This run uses the IHP SG13G2 PDK with a modified .lib file. The gates' delay, capacitance and power values were changed, so the results differ from those of the original IHP SG13G2. The other PDK files (.lef, .gds, wire RC) are unchanged.

--- config.mk ---
export PLATFORM = ihp-sg13g2
export DESIGN_NAME = chip_io_bridge
export DESIGN_NICKNAME = d
export VERILOG_FILES = /design/src/rtl/chip_io_pkg.sv /design/src/rtl/pin_serializer.sv /design/src/rtl/chip_io_bridge.sv
export SDC_FILE = /design/constraint.sdc
export NUM_CORES = 1
export LEC_CHECK = 0
export BUFFER_PORTS_ARGS = -buffer_cell sg13g2_buf_2
export CORE_MARGIN = 25
export CORE_UTILIZATION = 57
export DETAILED_ROUTE_END_ITERATION = 6
export LIB_FILES = /design/modified/sg13g2_stdcell_typ_1p20V_25C.lib
export PLACE_DENSITY_LB_ADDON = 0.2
export SYNTH_ARGS = -nofsm -noshare
export SYNTH_HDL_FRONTEND = slang
export SYNTH_SLANG_ARGS = --single-unit
--- constraint.sdc ---
create_clock -name clk -period 3.65 [get_ports clk]
set_clock_uncertainty 0.1 [all_clocks]
set_input_delay 0.5475 -clock clk [delete_from_list [all_inputs] [get_ports clk]]
set_output_delay 0.5475 -clock clk [all_outputs]
set_load 0.05 [all_outputs]
--- src/rtl/chip_io_pkg.sv ---
// rtl/chip_io_pkg.sv - beat-count helpers, input FSM states and pin width check for chip_io_bridge
// The pin width check macro is expanded as a generate item inside the bridge.
`define CHIP_IO_CHECK_PIN_W(word_w, pin_w) \
  if (((word_w) % (pin_w)) != 0) begin : g_pin_w_check \
    $error("chip_io_bridge: pr*bw is not a multiple of pin_w"); \
  end

package chip_io_pkg;

  typedef enum logic {
    FILL  = 1'b0,
    ISSUE = 1'b1
  } in_state_e;

  function automatic int in_beats(input int pr, input int bw, input int pin_w);
    return (pr * bw) / pin_w;
  endfunction

  function automatic int out_beats(input int bw_psum, input int col, input int pin_w);
    return (bw_psum * col + pin_w - 1) / pin_w;
  endfunction

  function automatic int cnt_width(input int n);
    return (n > 1) ? $clog2(n) : 1;
  endfunction

endpackage

--- src/rtl/pin_serializer.sv ---
// rtl/pin_serializer.sv - captures the core result bus and drains it LSB-first over the pin lane
// A capture is only taken into an empty buffer or on the final handshake; anything else is an overrun.
module pin_serializer
  import chip_io_pkg::*;
#(
  parameter int data_w = 160,
  parameter int pin_w  = 16
) (
  input  logic              clk,
  input  logic              reset,
  input  logic              cap,
  input  logic [data_w-1:0] data_in,
  output logic [pin_w-1:0]  out_data,
  output logic              out_valid,
  input  logic              out_ready,
  output logic              ovf,
  output logic              valid_next
);

  localparam int OUT_BEATS = out_beats(data_w, 1, pin_w);
  localparam int OBUF_W    = OUT_BEATS * pin_w;
  localparam int CNT_W     = cnt_width(OUT_BEATS);

  logic [OBUF_W-1:0] obuf_q, obuf_d;
  logic [CNT_W-1:0]  cnt_q, cnt_d;
  logic              valid_q, valid_d;
  logic              ovf_q, ovf_d;
  logic [pin_w-1:0]  data_q, data_d;
  logic              hs, final_hs, cap_ok;

  assign hs       = valid_q && out_ready;
  assign final_hs = hs && (cnt_q == CNT_W'(OUT_BEATS - 1));
  assign cap_ok   = cap && (!valid_q || final_hs);

  always_comb begin
    obuf_d  = obuf_q;
    cnt_d   = cnt_q;
    valid_d = valid_q;
    ovf_d   = ovf_q || (cap && !cap_ok);
    if (cap_ok) begin
      // Upper bits of the padded buffer stay zero so the last beat is zero-filled.
      obuf_d              = '0;
      obuf_d[data_w-1:0]  = data_in;
      cnt_d               = '0;
      valid_d             = 1'b1;
    end else if (final_hs) begin
      valid_d = 1'b0;
    end else if (hs) begin
      cnt_d = cnt_q + CNT_W'(1);
    end
    data_d = valid_d ? obuf_d[int'(cnt_d) * pin_w +: pin_w] : '0;
  end

  always_ff @(posedge clk) begin
    if (reset) begin
      obuf_q  <= '0;
      cnt_q   <= '0;
      valid_q <= 1'b0;
      ovf_q   <= 1'b0;
      data_q  <= '0;
    end else begin
      obuf_q  <= obuf_d;
      cnt_q   <= cnt_d;
      valid_q <= valid_d;
      ovf_q   <= ovf_d;
      data_q  <= data_d;
    end
  end

  assign out_data   = data_q;
  assign out_valid  = valid_q;
  assign ovf        = ovf_q;
  assign valid_next = valid_d;

endmodule

--- src/rtl/chip_io_bridge.sv ---
// rtl/chip_io_bridge.sv - pin-level bridge: assembles pin beats into core words, serialises core results
// The issue registers load on the last-beat handshake so core_inst pulses in the FSM's ISSUE cycle.
module chip_io_bridge
  import chip_io_pkg::*;
#(
  parameter int col     = 8,
  parameter int bw      = 8,
  parameter int bw_psum = 2 * bw + 4,
  parameter int pr      = 16,
  parameter int pin_w   = 16,
  parameter int inst_w  = 17
) (
  input  logic                   clk,
  input  logic                   reset,
  input  logic [pin_w-1:0]       in_data,
  input  logic                   in_valid,
  output logic                   in_ready,
  input  logic [inst_w-1:0]      in_inst,
  output logic [pr*bw-1:0]       core_mem_in,
  output logic [inst_w-1:0]      core_inst,
  input  logic [bw_psum*col-1:0] core_out,
  input  logic                   cap,
  output logic [pin_w-1:0]       out_data,
  output logic                   out_valid,
  input  logic                   out_ready,
  output logic                   ovf,
  output logic                   busy
);

  localparam int WORD_W   = pr * bw;
  localparam int PSUM_W   = bw_psum * col;
  localparam int IN_BEATS = in_beats(pr, bw, pin_w);
  localparam int BEAT_W   = cnt_width(IN_BEATS);

  `CHIP_IO_CHECK_PIN_W(WORD_W, pin_w)

  in_state_e         state_q, state_d;
  logic [BEAT_W-1:0] beat_q, beat_d;
  logic [WORD_W-1:0] stage_q, stage_d;
  logic [WORD_W-1:0] mem_in_q, mem_in_d;
  logic [inst_w-1:0] core_inst_q, core_inst_d;
  logic              busy_q, busy_d;
  logic              in_accept, last_beat, out_valid_next;

  assign in_ready  = (state_q == FILL) && !reset;
  assign in_accept = in_valid && in_ready;
  assign last_beat = (beat_q == BEAT_W'(IN_BEATS - 1));

  always_comb begin
    state_d     = state_q;
    beat_d      = beat_q;
    stage_d     = stage_q;
    mem_in_d    = mem_in_q;
    core_inst_d = '0;
    case (state_q)
      FILL: begin
        if (in_accept) begin
          stage_d[int'(beat_q) * pin_w +: pin_w] = in_data;
          if (last_beat) begin
            mem_in_d    = stage_d;
            core_inst_d = in_inst;
            beat_d      = '0;
            state_d     = ISSUE;
          end else begin
            beat_d = beat_q + BEAT_W'(1);
          end
        end
      end
      ISSUE:   state_d = FILL;
      default: state_d = FILL;
    endcase
    busy_d = (beat_d != '0) || out_valid_next;
  end

  always_ff @(posedge clk) begin
    if (reset) begin
      state_q     <= FILL;
      beat_q      <= '0;
      stage_q     <= '0;
      mem_in_q    <= '0;
      core_inst_q <= '0;
      busy_q      <= 1'b0;
    end else begin
      state_q     <= state_d;
      beat_q      <= beat_d;
      stage_q     <= stage_d;
      mem_in_q    <= mem_in_d;
      core_inst_q <= core_inst_d;
      busy_q      <= busy_d;
    end
  end

  assign core_mem_in = mem_in_q;
  assign core_inst   = core_inst_q;
  assign busy        = busy_q;

  pin_serializer #(
    .data_w (PSUM_W),
    .pin_w  (pin_w)
  ) u_pin_serializer (
    .clk        (clk),
    .reset      (reset),
    .cap        (cap),
    .data_in    (core_out),
    .out_data   (out_data),
    .out_valid  (out_valid),
    .out_ready  (out_ready),
    .ovf        (ovf),
    .valid_next (out_valid_next)
  );

endmodule

--- ihp-sg13g2_excerpts/config.mk ---
# Excerpt of ihp-sg13g2/config.mk
# The design's config.mk overrides what is set with ?=.
export DONT_USE_CELLS += \
sg13g2_lgcp_1 \
sg13g2_sighold \
sg13g2_slgcp_1 \
sg13g2_dfrbp_2
export IO_PLACER_V ?= Metal2
export IO_PLACER_H ?= Metal3
export CORE_MARGIN ?= 17.5
export PLACE_DENSITY ?= 0.65
export MIN_ROUTING_LAYER    ?= Metal2
export MAX_ROUTING_LAYER    ?= Metal5
--- ihp-sg13g2_excerpts/tech.lef ---
# Excerpt of ihp-sg13g2/lef/sg13g2_tech.lef
LAYER Metal1
  TYPE ROUTING ;
  DIRECTION HORIZONTAL ;
  PITCH 0.42 ;
  WIDTH 0.16 ;
END Metal1
LAYER Metal2
  TYPE ROUTING ;
  DIRECTION VERTICAL ;
  PITCH 0.48 ;
  WIDTH 0.20 ;
END Metal2
LAYER Metal3
  TYPE ROUTING ;
  DIRECTION HORIZONTAL ;
  PITCH 0.42 ;
  WIDTH 0.20 ;
END Metal3
LAYER Metal4
  TYPE ROUTING ;
  DIRECTION VERTICAL ;
  PITCH 0.48 ;
  WIDTH 0.20 ;
END Metal4
LAYER Metal5
  TYPE ROUTING ;
  DIRECTION HORIZONTAL ;
  PITCH 0.42 ;
  WIDTH 0.20 ;
END Metal5
# Excerpt of ihp-sg13g2/lef/sg13g2_stdcell.lef
SITE CoreSite
  CLASS CORE ;
  SIZE 0.48 BY 3.78 ;
END CoreSite
--- ihp-sg13g2_excerpts/setRC.tcl ---
# Excerpt of ihp-sg13g2/setRC.tcl
# kohm/um and pF/um, for estimates until the routed wires are extracted.
set_layer_rc -layer Metal2 -resistance 2.53519E-03 -capacitance 1.69121E-04
set_layer_rc -layer Metal3 -resistance 1.54329E-03 -capacitance 1.82832E-04
set_layer_rc -layer Metal4 -resistance 6.31424E-04 -capacitance 1.66454E-04
set_layer_rc -layer Metal5 -resistance 6.84051E-04 -capacitance 8.57431E-05
set_wire_rc -signal -resistance 2.07259E-03 -capacitance 1.73072E-04
set_wire_rc -clock -resistance 2.48603E-03 -capacitance 1.44812E-04
--- ihp-sg13g2_excerpts/modified/cells.lib ---
/* Modified .lib (not the original IHP SG13G2 values) */
/* An excerpt, not the whole library; the values are the modified ones that the flow read. Cells:
   for some kinds of gate, the type with the most total area after synthesis of the first run. It
   also covers part of the worst setup path after layout of the first run. Delay tables are given
   for some arcs of that path, cut to the rows and columns near its slews and loads. The other
   tables are samples, cut to their first index points. Other cells, attributes and tables are
   omitted. */
/* /design/modified/sg13g2_stdcell_typ_1p20V_25C.lib (modified) */
library (sg13g2_stdcell_typ_1p20V_25C) {
  delay_model : table_lookup;
  capacitive_load_unit (1,pf);
  leakage_power_unit : "1pW";
  time_unit : "1ns";
  voltage_unit : "1V";
  nom_voltage : 1.2;
  power_lut_template (POWER_7x7ds1) {
    variable_1 : input_transition_time;
    variable_2 : total_output_net_capacitance;
  }
  lu_table_template (TIMING_DELAY_7x7ds1) {
    variable_1 : input_net_transition;
    variable_2 : total_output_net_capacitance;
  }
  power_lut_template (passive_POWER_7x1ds1) {
    variable_1 : input_transition_time;
  }
  cell (sg13g2_a21oi_1) {
    area : 9.072;
    cell_leakage_power : 163.702;
    pin (Y) {
      direction : "output";
      function : "!((A1*A2)+B1)";
      max_capacitance : 0.3;
      timing () {
        related_pin : "A1";
        timing_sense : negative_unate;
        timing_type : combinational;
        cell_rise (TIMING_DELAY_7x7ds1) {
          index_1 ("0.174, 0.3294");
          index_2 ("0.001, 0.0234");
          values ( \
            "0.123166, 0.338602", \
            "0.148022, 0.406942" \
          );
        }
      }
    }
    pin (A1) {
      direction : "input";
      capacitance : 0.00373726;
      rise_capacitance : 0.00370254;
      fall_capacitance : 0.00377198;
    }
    pin (A2) {
      direction : "input";
      capacitance : 0.00378137;
      rise_capacitance : 0.00383882;
      fall_capacitance : 0.00372392;
    }
    pin (B1) {
      direction : "input";
      capacitance : 0.00356908;
      rise_capacitance : 0.00365651;
      fall_capacitance : 0.00348166;
    }
  }
  cell (sg13g2_and2_1) {
    area : 9.072;
    cell_leakage_power : 280.724;
    pin (X) {
      direction : "output";
      function : "(A*B)";
      max_capacitance : 0.3;
      timing () {
        related_pin : "A";
        timing_sense : positive_unate;
        timing_type : combinational;
        cell_rise (TIMING_DELAY_7x7ds1) {
          index_1 ("0.0186, 0.0966");
          index_2 ("0.001, 0.0234");
          values ( \
            "0.103424, 0.210728", \
            "0.15364, 0.262462" \
          );
        }
      }
    }
    pin (A) {
      direction : "input";
      capacitance : 0.0033816;
      rise_capacitance : 0.00338401;
      fall_capacitance : 0.00337918;
    }
    pin (B) {
      direction : "input";
      capacitance : 0.00337304;
      rise_capacitance : 0.00344403;
      fall_capacitance : 0.00330204;
    }
  }
  cell (sg13g2_buf_2) {
    area : 9.072;
    pin (X) {
      direction : "output";
      function : "A";
      max_capacitance : 0.6;
      timing () {
        related_pin : "A";
        timing_sense : positive_unate;
        timing_type : combinational;
        cell_rise (TIMING_DELAY_7x7ds1) {
          index_1 ("0.174, 0.3294");
          index_2 ("0.001, 0.0468, 0.078");
          values ( \
            "0.214274, 0.346581, 0.426268", \
            "0.278081, 0.418085, 0.496474" \
          );
        }
      }
    }
    pin (A) {
      direction : "input";
      capacitance : 0.00256687;
      rise_capacitance : 0.00260974;
      fall_capacitance : 0.00252401;
    }
  }
  cell (sg13g2_buf_8) {
    area : 23.5872;
    cell_leakage_power : 1752.51;
    pin (X) {
      direction : "output";
      function : "A";
      max_capacitance : 2.4;
    }
    pin (A) {
      direction : "input";
      capacitance : 0.00839446;
      rise_capacitance : 0.00853467;
      fall_capacitance : 0.00825427;
    }
  }
  cell (sg13g2_dfrbpq_1) {
    area : 48.9888;
    cell_leakage_power : 821.931;
    pin (Q) {
      direction : "output";
      function : "IQ";
      max_capacitance : 0.3;
      timing () {
        related_pin : "CLK";
        timing_sense : non_unate;
        timing_type : rising_edge;
        cell_rise (TIMING_DELAY_7x7ds1) {
          index_1 ("0.0186, 0.0966, 0.174");
          index_2 ("0.001, 0.0234, 0.039");
          values ( \
            "0.19539, 0.276945, 0.33109", \
            "0.242354, 0.324627, 0.378918", \
            "0.27444, 0.356563, 0.410839" \
          );
        }
      }
    }
    pin (CLK) {
      direction : "input";
      capacitance : 0.00373907;
      rise_capacitance : 0.00400862;
      fall_capacitance : 0.00342459;
      internal_power () {
        rise_power (passive_POWER_7x1ds1) {
          index_1 ("0.0186, 0.0966");
          values ( \
            "0.0149132, 0.0143917" \
          );
        }
      }
    }
    pin (D) {
      direction : "input";
      capacitance : 0.00191649;
      rise_capacitance : 0.00190287;
      fall_capacitance : 0.00193012;
    }
    pin (RESET_B) {
      direction : "input";
      capacitance : 0.00686699;
      rise_capacitance : 0.0068804;
      fall_capacitance : 0.00685581;
    }
    ff (IQ,IQN) {
      clear : "RESET_B'";
      clocked_on : "CLK";
      next_state : "D";
    }
  }
  cell (sg13g2_inv_1) {
    area : 5.4432;
    cell_leakage_power : 86.9444;
    pin (Y) {
      direction : "output";
      function : "!(A)";
      max_capacitance : 0.3;
      timing () {
        related_pin : "A";
        timing_sense : negative_unate;
        timing_type : combinational;
        cell_rise (TIMING_DELAY_7x7ds1) {
          index_1 ("0.0186, 0.0966");
          index_2 ("0.001, 0.0234, 0.039");
          values ( \
            "0.0411294, 0.169794, 0.256274", \
            "0.0796668, 0.254758, 0.344684" \
          );
        }
      }
    }
    pin (A) {
      direction : "input";
      capacitance : 0.00321154;
      rise_capacitance : 0.0032695;
      fall_capacitance : 0.0031536;
    }
  }
  cell (sg13g2_mux4_1) {
    area : 38.1024;
    cell_leakage_power : 669.564;
    pin (X) {
      direction : "output";
      function : "(A0*(!S0*!S1))+(A1*(S0*!S1))+(A2*(!S0*S1))+(A3*(S0*S1))";
      max_capacitance : 0.3;
      timing () {
        related_pin : "A0";
        timing_sense : positive_unate;
        timing_type : combinational;
        cell_rise (TIMING_DELAY_7x7ds1) {
          index_1 ("0.0186, 0.0966");
          index_2 ("0.001, 0.0234");
          values ( \
            "0.239238, 0.377885", \
            "0.296576, 0.435458" \
          );
        }
      }
    }
    pin (A0) {
      direction : "input";
      capacitance : 0.00264328;
      rise_capacitance : 0.00268459;
      fall_capacitance : 0.00260197;
    }
    pin (A1) {
      direction : "input";
      capacitance : 0.00262175;
      rise_capacitance : 0.00266052;
      fall_capacitance : 0.00258299;
    }
    pin (A2) {
      direction : "input";
      capacitance : 0.002642;
      rise_capacitance : 0.00268166;
      fall_capacitance : 0.00260233;
    }
    pin (A3) {
      direction : "input";
      capacitance : 0.00270067;
      rise_capacitance : 0.00273922;
      fall_capacitance : 0.00266211;
    }
    pin (S0) {
      direction : "input";
      capacitance : 0.00783634;
      rise_capacitance : 0.00933913;
      fall_capacitance : 0.00633355;
    }
    pin (S1) {
      direction : "input";
      capacitance : 0.00476715;
      rise_capacitance : 0.00481964;
      fall_capacitance : 0.00471466;
    }
  }
  cell (sg13g2_nand2_1) {
    area : 7.2576;
    cell_leakage_power : 106.432;
    pin (Y) {
      direction : "output";
      function : "!(A*B)";
      max_capacitance : 0.3;
      timing () {
        related_pin : "A";
        timing_sense : negative_unate;
        timing_type : combinational;
        cell_rise (TIMING_DELAY_7x7ds1) {
          index_1 ("0.174, 0.3294");
          index_2 ("0.0234, 0.039");
          values ( \
            "0.295587, 0.386316", \
            "0.39039, 0.504297" \
          );
        }
      }
      timing () {
        related_pin : "B";
        timing_sense : negative_unate;
        timing_type : combinational;
        cell_fall (TIMING_DELAY_7x7ds1) {
          index_1 ("0.0966, 0.174, 0.3294");
          index_2 ("0.001, 0.0234");
          values ( \
            "0.108047, 0.298759", \
            "0.133888, 0.35541", \
            "0.167123, 0.448131" \
          );
        }
      }
      internal_power () {
        related_pin : "B";
        rise_power (POWER_7x7ds1) {
          index_1 ("0.0186, 0.0966, 0.174");
          index_2 ("0.001, 0.0234, 0.039");
          values ( \
            "0.00245523, 0.00264093, 0.00260987", \
            "0.00226322, 0.00246959, 0.00247613", \
            "0.00240965, 0.00239197, 0.00243868" \
          );
        }
      }
    }
    pin (A) {
      direction : "input";
      capacitance : 0.00395372;
      rise_capacitance : 0.00401087;
      fall_capacitance : 0.00389658;
    }
    pin (B) {
      direction : "input";
      capacitance : 0.00408002;
      rise_capacitance : 0.00424156;
      fall_capacitance : 0.00391847;
    }
  }
  cell (sg13g2_nand4_1) {
    area : 10.8864;
    pin (Y) {
      direction : "output";
      function : "!(A*B*C*D)";
      max_capacitance : 0.3;
      timing () {
        related_pin : "C";
        timing_sense : negative_unate;
        timing_type : combinational;
        cell_fall (TIMING_DELAY_7x7ds1) {
          index_1 ("0.3294, 0.6408");
          index_2 ("0.001, 0.0234, 0.039");
          values ( \
            "0.270119, 0.651584, 0.882476", \
            "0.334568, 0.796056, 1.04728" \
          );
        }
      }
    }
    pin (A) {
      direction : "input";
      capacitance : 0.00393331;
      rise_capacitance : 0.00397638;
      fall_capacitance : 0.00389022;
    }
    pin (B) {
      direction : "input";
      capacitance : 0.00412417;
      rise_capacitance : 0.00425656;
      fall_capacitance : 0.00399176;
    }
    pin (C) {
      direction : "input";
      capacitance : 0.00414983;
      rise_capacitance : 0.00429964;
      fall_capacitance : 0.00400002;
    }
    pin (D) {
      direction : "input";
      capacitance : 0.0041091;
      rise_capacitance : 0.00427614;
      fall_capacitance : 0.00394207;
    }
  }
  cell (sg13g2_nor2_1) {
    area : 7.2576;
    cell_leakage_power : 145.945;
    pin (Y) {
      direction : "output";
      function : "!(A+B)";
      max_capacitance : 0.3;
    }
    pin (A) {
      direction : "input";
      capacitance : 0.00337515;
      rise_capacitance : 0.00334352;
      fall_capacitance : 0.00340679;
    }
    pin (B) {
      direction : "input";
      capacitance : 0.00324016;
      rise_capacitance : 0.00332197;
      fall_capacitance : 0.00315833;
    }
  }
  cell (sg13g2_nor2b_1) {
    area : 9.072;
    pin (Y) {
      direction : "output";
      function : "!(A+!B_N)";
      max_capacitance : 0.3;
      timing () {
        related_pin : "B_N";
        timing_sense : positive_unate;
        timing_type : combinational;
        cell_rise (TIMING_DELAY_7x7ds1) {
          index_1 ("0.0966, 0.174, 0.3294");
          index_2 ("0.0234, 0.039, 0.0648");
          values ( \
            "0.308081, 0.425173, 0.618246", \
            "0.336344, 0.453393, 0.646607", \
            "0.377251, 0.494573, 0.687829" \
          );
        }
      }
    }
    pin (A) {
      direction : "input";
      capacitance : 0.00324506;
      rise_capacitance : 0.00332709;
      fall_capacitance : 0.00316303;
    }
    pin (B_N) {
      direction : "input";
      capacitance : 0.00251518;
      rise_capacitance : 0.0025487;
      fall_capacitance : 0.00248167;
    }
  }
  cell (sg13g2_o21ai_1) {
    area : 9.072;
    cell_leakage_power : 183.628;
    pin (Y) {
      direction : "output";
      function : "!((A1+A2)*B1)";
      max_capacitance : 0.3;
      timing () {
        related_pin : "A1";
        timing_sense : negative_unate;
        timing_type : combinational;
        cell_rise (TIMING_DELAY_7x7ds1) {
          index_1 ("0.0186, 0.0966");
          index_2 ("0.001, 0.0234");
          values ( \
            "0.114299, 0.382402", \
            "0.163046, 0.437815" \
          );
        }
      }
      internal_power () {
        related_pin : "B1";
        rise_power (POWER_7x7ds1) {
          index_1 ("0.0186, 0.0966, 0.174");
          index_2 ("0.001, 0.0234, 0.039");
          values ( \
            "0.00222672, 0.00290197, 0.00289195", \
            "0.00202507, 0.00259164, 0.00264287", \
            "0.00222003, 0.00240144, 0.00258072" \
          );
        }
      }
    }
    pin (A1) {
      direction : "input";
      capacitance : 0.003911;
      rise_capacitance : 0.00401845;
      fall_capacitance : 0.00380355;
    }
    pin (A2) {
      direction : "input";
      capacitance : 0.0038751;
      rise_capacitance : 0.00409195;
      fall_capacitance : 0.00365825;
    }
    pin (B1) {
      direction : "input";
      capacitance : 0.00372317;
      rise_capacitance : 0.00382756;
      fall_capacitance : 0.00361878;
    }
  }
  cell (sg13g2_or2_1) {
    area : 9.072;
    cell_leakage_power : 334.344;
    pin (X) {
      direction : "output";
      function : "(A+B)";
      max_capacitance : 0.3;
      timing () {
        related_pin : "A";
        timing_sense : positive_unate;
        timing_type : combinational;
        cell_rise (TIMING_DELAY_7x7ds1) {
          index_1 ("0.0186, 0.0966");
          index_2 ("0.001, 0.0234, 0.039");
          values ( \
            "0.0704584, 0.152926, 0.207217", \
            "0.116913, 0.200035, 0.254393" \
          );
        }
      }
    }
    pin (A) {
      direction : "input";
      capacitance : 0.00303656;
      rise_capacitance : 0.00302494;
      fall_capacitance : 0.00304817;
    }
    pin (B) {
      direction : "input";
      capacitance : 0.00282546;
      rise_capacitance : 0.00288922;
      fall_capacitance : 0.00276168;
    }
  }
  cell (sg13g2_tiehi) {
    area : 7.2576;
    cell_leakage_power : 136.455;
    pin (L_HI) {
      direction : "output";
      function : "1";
    }
  }
  cell (sg13g2_xnor2_1) {
    area : 14.5152;
    cell_leakage_power : 338.895;
    pin (Y) {
      direction : "output";
      function : "!(A^B)";
      max_capacitance : 0.3;
      timing () {
        related_pin : "A";
        timing_sense : non_unate;
        timing_type : combinational;
        cell_rise (TIMING_DELAY_7x7ds1) {
          index_1 ("0.0186, 0.0966");
          index_2 ("0.001, 0.0234");
          values ( \
            "0.0957371, 0.32809", \
            "0.144211, 0.384706" \
          );
        }
      }
    }
    pin (A) {
      direction : "input";
      capacitance : 0.00545314;
      rise_capacitance : 0.00548533;
      fall_capacitance : 0.00542094;
    }
    pin (B) {
      direction : "input";
      capacitance : 0.00493566;
      rise_capacitance : 0.00495632;
      fall_capacitance : 0.004915;
    }
  }
}
The following results are with the modified .lib, not the original.
; ---- The excerpt's cells in the synthesized netlist of the first run
[synth_cells_by_type]
columns = cell_type, n, area_um2
row1 = dfrbpq_1, 444, 21751.0
row2 = nand2_1, 523, 3795.7
row3 = o21ai_1, 275, 2494.8
row4 = a21oi_1, 261, 2367.8
row5 = buf_8, 45, 1061.4
row6 = mux4_1, 16, 609.6
row7 = buf_2, 55, 499.0
row8 = and2_1, 53, 480.8
row9 = nor2_1, 42, 304.8
row10 = nor2b_1, 19, 172.4
row11 = xnor2_1, 4, 58.1
row12 = inv_1, 8, 43.5
row13 = nand4_1, 3, 32.7
row14 = or2_1, 2, 18.1
row15 = tiehi, 1, 7.3
row16 = types not in the excerpt (18), 511, 5268.9
row17 = all cells, 2262, 38965.9

; ---- Cell delays on the worst setup path of the routed design of the first run
; Loads are pin plus wire capacitance. Wire resistance can move a delay away from a plain table lookup.
[layout_path_start]
path_type = flip-flop to flip-flop
launch_clock_arrival_ns = 0.7158
[layout_arcs]
columns = cell_type, pins, edge_in_out, wire_delay_in_ns, input_transition_ns, fanout, load_pF, arc_delay_ns
row1 = dfrbpq_1, CLK->Q, rise->rise, 0.0000, 0.0603, 6, 0.0302, 0.3258
row2 = nor2b_1, B_N->Y, rise->rise, 0.0004, 0.1599, 6, 0.0306, 0.3854
row3 = nand4_1, C->Y, rise->fall, 0.0004, 0.3478, 2, 0.0098, 0.4259
row4 = nand2_1, A->Y, fall->rise, 0.0001, 0.3094, 3, 0.0284, 0.4137
row5 = buf_2, A->X, rise->rise, 0.0005, 0.3206, 8, 0.0445, 0.4063
row6 = buf_2, A->X, rise->rise, 0.0011, 0.1898, 8, 0.0400, 0.3336
row7 = buf_1, A->X, rise->rise, 0.0009, 0.1692, 8, 0.0411, 0.3979
row8 = nand2_1, B->Y, rise->fall, 0.0006, 0.3146, 1, 0.0092, 0.2641
row9 = a21oi_1, A1->Y, fall->rise, 0.0001, 0.1760, 1, 0.0041, 0.1535
[layout_capture]
t_arrival_ns = 3.8261
required_time_ns = 4.0828
setup_slack_ns = 0.2568

The following results are with the modified .lib, not the original.
==> run_results.csv, run 1 <==
group,metric,value,unit
critical_path,reg2reg_depth,8,
synth,yosysMostFrequentCell,"nand2_1",
synth,ys_seq_elements,444,
synth,ys_seq_area_share,55.8,%
detailed_routing,dr.pass1.iters,5,
die,n_tap_cell,0,
detailed_routing,wl_metal3,41600,um
placement,dp_slack,0.0711,ns
detailed_routing,drcViolationCount,0,
clock_tree,cts_tree,"done",
power_and_ir_drop,seqPwrFrac,66.4,%
grt,antenna_found_initial,0,
synth,ys_types,33,
layout,nNetsFinal,3466,
synth,yosysTopAreaCell,"dfrbpq_1",
die,initial_utilization,58.2,%
critical_path,worstPathMaxFanout,8,
layout,drive_gt1_share,14.7,%
synth,synth_top_area_share,55.8,%
synth,synth_mux_area_share,1.56,%
power_and_ir_drop,leakage,3130,nW
synth,syn-instance-count,2262,
die,dieArea,97000,um2
power_and_ir_drop,swShare,14.7,%
clock_tree,numCtsBuffers,65,
run,drv_cap,0,
synth,synth-simple-area-share,20.8,%
clock_tree,cts_buffer_depth,3,
placement,dp_hpwl,73400,um
layout,final_util,72.7,%
sta,fin_setup_tns,0,ns
placement,port_buffers,362,
synth,synth_comb_area_leader,"simple AND/OR/NAND/NOR gates",
die,die-width,311,um
power_and_ir_drop,ir_worst_vdd,9930,uV
die,core_area,67000,um2
detailed_routing,vias,18300,
grt,grt_overflow,0,
sta,max_slew_margin,72.4,%
critical_path,critPathKind,"reg -> reg",
synth,synth_xor_area_share,0.149,%
clock_tree,cts.reportedPaths.clkPinSlew,0.06,ns
grt,grt_max_degree,9,
synth,syn_avg_cell_area,17.2,um2
detailed_routing,drt_iter0_markers,1141,
sta,setup_viol,0,
sta,rsz0062_at_grt,"no",
critical_path,endpoint_kind,"flop",
detailed_routing,wl_per_cell,28.2,um
die,die_height,311,um
critical_path,crit_arrival,3.83,ns
sta,hold_viol_final,0,
sta,fmax,295,MHz
clock_tree,clock_latency,0.73,ns
placement,place_congestion,0.598,
clock_tree,cts_resized,0,
die,io_pins,363,
layout,syn_to_final_growth,25.1,%
detailed_routing,wl_metal2,46300,um
synth,ys_top_cells_by_count,"523 x nand2_1, 444 x dfrbpq_1, 275 x o21ai_1",
sta,drv_fanout,0,
power_and_ir_drop,power_switching,2.02,mW
grt,track_usage,12.0,%
min_path,hold_class,"in -> reg",
clock_tree,h-tree-depth,3,
critical_path,critPathLaunchType,"flop",
clock_tree,cts_sinks,444,
power_and_ir_drop,p_per_area,281,nW/um2
synth,synth_area,39000,um2
power_and_ir_drop,p_comb_share,5.1,%
synth,synth-main-ff-cell,"dfrbpq_1",
critical_path,worstPathRequired,4.08,ns
sta,worst_pin_slew,0.692,ns
clock_tree,cts-root-buf,"buf_8",
die,rows,68,
sta,layout_setup_ws,0.257,ns
detailed_routing,wl,92100,um
synth,yosysWarnings,1,
sta,fin_crit_sh,93.0,%
detailed_routing,dr_wl_metal4,4060,um
detailed_routing,ant_nets,0,
grt,grt_pass1_vias,18800,
synth,synth_area_leaders,"dfrbpq_1 56%, nand2_1 9.7%, o21ai_1 6.4%",
status,outcome,"complete, no violations",
sta,period_needed,3.39,ns
sta,drv_slew,0,
min_path,hold_depth,3,
layout,seq_area,21800,um2
layout,antenna_cells,0,
layout,n_fill_cell,3007,
detailed_routing,via_per_inst,5.61,
synth,synth-compound-area-share,13.8,%
power_and_ir_drop,clkPwrFrac,28.5,%
grt,grt_first_pass_wirelength,137000,um
power_and_ir_drop,p_int,11.7,mW
layout,multi_input_area,14200,um2
==> area by class of cell <==
| cell class | instances | share of cell area (%) |
|---|---|---|
| inverter | 11 | 0.156 |
| timing repair buffer | 728 | 13.8 |
| clock buffer | 66 | 5.74 |
| sequential | 444 | 44.6 |
| multi-input combinational | 1574 | 29.1 |
| tie | 444 | 6.61 |
==> path summary, 6_finish.rpt <==
check / start / to / slack (ns)
min reg2reg: stage_q[7] / core_mem_in[7] / 0.35
max reg2reg: u_pin_serializer.cnt_q[3] / u_pin_serializer.obuf_q[100] / 0.26
max: u_pin_serializer.cnt_q[3] / u_pin_serializer.obuf_q[100] / 0.26
min: core_out[111] / u_pin_serializer.obuf_q[111] / 0.05
==> worst max-delay path: stages, from the launching register on <==
cell and delay, ns:
dfrbpq_1 0.33, nor2b_1 0.39, nand4_1 0.43, nand2_1 0.41, buf_2 0.41, buf_2 0.33
buf_1 0.40, nand2_1 0.26, a21oi_1 0.15
==> power groups by stage <==
stage	sequential, mW	combinational (mW)	clock, mW
after global placement	9.25	0.633	0
after detailed placement	9.25	0.645	0
after CTS	9.09	0.669	3.91
after global routing	9.09	0.758	4.10
after floorplan	9.24	0.450	0
final	9.09	0.698	3.90
==> logic make-up after synthesis <==
family,Yosys count
AO/OA/AOI/OAI,576
buffers and inverters,243
XOR/XNOR,4
other,1
AND/OR/NAND/NOR,978
multiplexers,16
flip-flops,444
==> placed cells by master, fill, tap and decap left out <==
cell type      netlist  routed
or4_1                1       1
nand2b_1           176     176
nor2_2               2       2
and2_1              53      53
xnor2_1              4       4
tiehi                1     444
a221oi_1            17      17
inv_1                8       8
nor2b_1             19      19
nor4_1              20      20
or2_1                2       2
inv_8                1       1
nand2_2             10      10
or3_1                1       1
and3_1               1       1
nand4_1              3       3
a21o_1              19      19
buf_1               78     275
dlygate4sd3_1        0      54
buf_16               2      57
mux4_1              16      16
nand3b_1            48      48
dfrbpq_1           444     444
a21oi_1            261     261
buf_2               55     383
buf_8               45      25
a22oi_1              4       4
inv_2                2       2
nand2_1            523     523
nand3_1             55      55
o21ai_1            275     275
nor2_1              42      42
nor3_1              22      22
==> layer usage <==
metal   GRT usage [%]  share of wire (%)
Metal2           28.7                 50
Metal3           19.8                 45
Metal4          0.624                4.4
Metal5              0              0.040
==> per-stage QoR <==
stage | cells | area [um2] | hold slack, ns | total power [mW]
after floorplan | 2705 | 42200 | 0.308 | 9.69
after global placement | 3144 | 45000 | 0.324 | 9.88
after detailed placement | 3144 | 45000 | 0.326 | 9.89
after CTS | 3243 | 48400 | 0.000767 | 13.7
after global routing | 3267 | 48700 | 0.000395 | 13.9
final | 3267 | 48700 | 0.0478 | 13.7
==> what timing repair did <==
item,4_1_cts,5_1_grt
hold buffers,33,21
endpoints found under the setup margin,0,1
setup buffers,0,3
hold endpoints to repair,33,21
==> sequential cells by signal, indices dropped and copies added, names as in the netlist <==
name	cells
core_inst	17
stage_q	112
u_pin_serializer.out_valid	1
u_pin_serializer.out_data	16
beat_q	3
u_pin_serializer.ovf	1
u_pin_serializer.obuf_q	160
state_q	1
busy	1
u_pin_serializer.cnt_q	4
core_mem_in	128
Note: power is estimated with default switching activity, not from simulation.
==> inputs of run 2 (changes only) <==
Settings changed: SYNTH_HIERARCHICAL set to 1.
The following results are with the modified .lib, not the original.
==> run_results.csv, run 2 <==
group,metric,value,unit
synth,yosysWarnings,4,
placement,port_buffers,362,
critical_path,critPathLaunchType,"flop",
die,rows,68,
critical_path,critPathKind,"reg -> reg",
sta,layout_setup_ws,0.332,ns
sta,worst_pin_slew,0.837,ns
layout,largest_reg_flops,160,
power_and_ir_drop,power,13.8,mW
synth,synth_top_area_share,56.0,%
power_and_ir_drop,ir_worst_vdd,6050,uV
die,n_tap_cell,0,
critical_path,r2r_end,"u_pin_serializer/out_data[14]",
placement,place_congestion,0.593,
critical_path,worstPathRequired,4.09,ns
clock_tree,cts_sinks,444,
synth,syn-instance-count,2175,
sta,max_slew_margin,66.6,%
synth,synth-main-ff-cell,"dfrbpq_1",
critical_path,regToRegStartpoint,"u_pin_serializer/cnt_q[3]",
layout,fin_area,48800,um2
grt,track_usage,12.4,%
critical_path,cpPeakStageDelay,0.45,ns
detailed_routing,ant_nets,0,
grt,grt_overflow,0,
detailed_routing,dr.pass1.iters,5,
sta,hold_viol_final,0,
synth,ys_seq_elements,444,
grt,antenna_found_initial,0,
synth,ys_top_cells_by_count,"444 x dfrbpq_1, 386 x nand2_1, 244 x o21ai_1",
critical_path,path_cells,"nand2b_2 > o21ai_1 > buf_2 > buf_1 > nand3_1 > nand4_1 > nand4_1 > o21ai_1",
critical_path,worstPathMaxFanout,8,
power_and_ir_drop,p_per_area,282,nW/um2
detailed_routing,dr_wl_metal4,6110,um
min_path,hold_class,"in -> reg",
critical_path,crit_slowest_cell,"o21ai_1",
layout,nNetsFinal,3356,
sta,setup_viol,0,
layout,instances_no_fill,3157,
die,io_pins,363,
die,initial_utilization,58.0,%
min_path,min_delay_worst_endpoint,"u_pin_serializer/obuf_q[32]",
detailed_routing,wl_per_cell,30.1,um
placement,place_inst,3058,
detailed_routing,wl,94900,um
clock_tree,cts_tree,"done",
layout,drive_gt1_share,15.6,%
detailed_routing,drcViolationCount,0,
layout,syn_to_final_growth,25.6,%
die,die-width,311,um
status,outcome,"complete, no violations",
die,core_area,67000,um2
grt,grt_max_degree,9,
critical_path,reg2reg_slack,0.33,ns
clock_tree,numCtsBuffers,65,
clock_tree,cts_buffer_depth,3,
synth,ys_seq_area_share,56.0,%
placement,place_area,45500,um2
critical_path,reg2reg_depth,8,
clock_tree,postCtsSetupRepairBufs,0,
grt,grt_first_pass_wirelength,139000,um
die,dieArea,96800,um2
synth,synth_area,38900,um2
run,drv_cap,0,
clock_tree,h-tree-depth,3,
clock_tree,cts-root-buf,"buf_8",
clock_tree,clock_latency,0.73,ns
detailed_routing,wl_metal2,49400,um
min_path,hold_depth,3,
grt,grt_pass1_vias,18500,
sta,period_needed,3.32,ns
synth,yosysTopAreaCell,"dfrbpq_1",
sta,fin_setup_tns,0,ns
layout,top_register,"u_pin_serializer/obuf_q",
synth,ys_types,38,
clock_tree,cts.reportedPaths.clkPinSlew,0.06,ns
critical_path,crit_arrival,3.75,ns
sta,drv_slew,0,
sta,fin_crit_sh,90.9,%
layout,antenna_cells,0,
sta,drv_fanout,0,
min_path,hold_path_startpoint,"core_out[32]",
synth,yosysMostFrequentCell,"dfrbpq_1",
detailed_routing,wl_metal3,39400,um
placement,dp_hpwl,76500,um
sta,fmax,301,MHz
die,die_height,311,um
sta,rsz0062_at_grt,"no",
synth,syn_avg_cell_area,17.9,um2
critical_path,endpoint_kind,"flop",
power_and_ir_drop,leakage,3130,nW
detailed_routing,via_per_inst,5.90,
synth,synth_area_leaders,"dfrbpq_1 56%, nand2_1 7.2%, mux2_1 6.2%",
placement,dp_slack,0.0913,ns
detailed_routing,vias,18600,
detailed_routing,drt_iter0_markers,1361,
layout,layout_common_cells,"444 x dfrbpq_1, 444 x tiehi, 395 x buf_2",
## run 2: cell types whose count changed in the layout (fill, tap and decap cells not counted), sizes merged, moves of 12 or more
cell	change
nor2b	+167
nand2b	-158
nand2	-145
mux2	+132
nand4	+85
a21oi	-55
nand3b	-44
o21ai	-31
nor2	-25
and2	-24
dlygate4sd3	-21
inv	+19
nor4	-17
mux4	-12
## run 2: how the worst max path moves through the flow
stage / from / endpoint / depth (start not counted)
after floorplan: u_pin_serializer/out_valid / u_pin_serializer/out_data[7] / 8
after global placement: out_ready / u_pin_serializer/out_data[5] / 10
after detailed placement: reset / core_mem_in[28] / 7
after CTS: u_pin_serializer/cnt_q[3] / u_pin_serializer/out_data[7] / 9
after global routing: u_pin_serializer/cnt_q[3] / u_pin_serializer/out_data[8] / 8
final: u_pin_serializer/cnt_q[3] / u_pin_serializer/out_data[14] / 8
## run 2: layout make-up
type	instances	area, um2
fill	2981	18200
inverter	30	172
timing repair buffer	697	6350
multi-input combinational	1476	14500
tie	444	3220
clock buffer	66	2800
sequential	444	21800
## run 2: kinds of logic (layout without fill, tap and decap cells)
family | count (synthesis) | count (layout) | synth area share, %
compound gates | 502 | 502 | 12.2
xor+xnor | 5 | 5 | 0.187
buf+inv | 253 | 793 | 6.61
flops | 444 | 444 | 56.0
mux | 136 | 136 | 6.55
other cells | 2 | 444 | 0.0373
simple gates | 833 | 833 | 18.4
## run 2: what timing repair did
action,in CTS,in global routing
hold buffers,29,4
endpoints found under the setup margin,0,5
endpoints found under the hold margin,29,4
resized for setup,0,3
## run 2: worst max-delay path, delay by kind of cell (launching register included)
family,cells,cell delay [ns]
DFF,1,0.37
AOI/OAI and AO/OA,2,0.71
buffers and inverters,2,0.83
and+or+nand+nor,4,1.11
## run 2: layer usage
layer | up-vias | part of all wire (%) | global-route usage (%)
Metal1 | 9328 | - | -
Metal4 | 12 | 6.4 | 1.08
Metal2 | 8531 | 52 | 31.5
Metal5 | - | 0.042 | 0
Metal3 | 741 | 41 | 18.3
## run 2: where the power goes
part | total, mW | switching [mW] | internal (mW)
logic | 0.748 | 0.495 | 0.252
clock network | 3.90 | 1.54 | 2.35
registers | 9.12 | 0.0764 | 9.04
total | 13.8 | 2.12 | 11.6
## run 2: through the flow
stage | util [%] | hold slack, ns
2_1_floorplan | - | 0.303
3_3_place_gp | 67.9 | 0.306
5_1_grt | 72.9 | 0.00112
4_1_cts | 72.8 | 0.000534
3_5_place_dp | 67.9 | 0.305
6_report | 72.9 | 0.0486
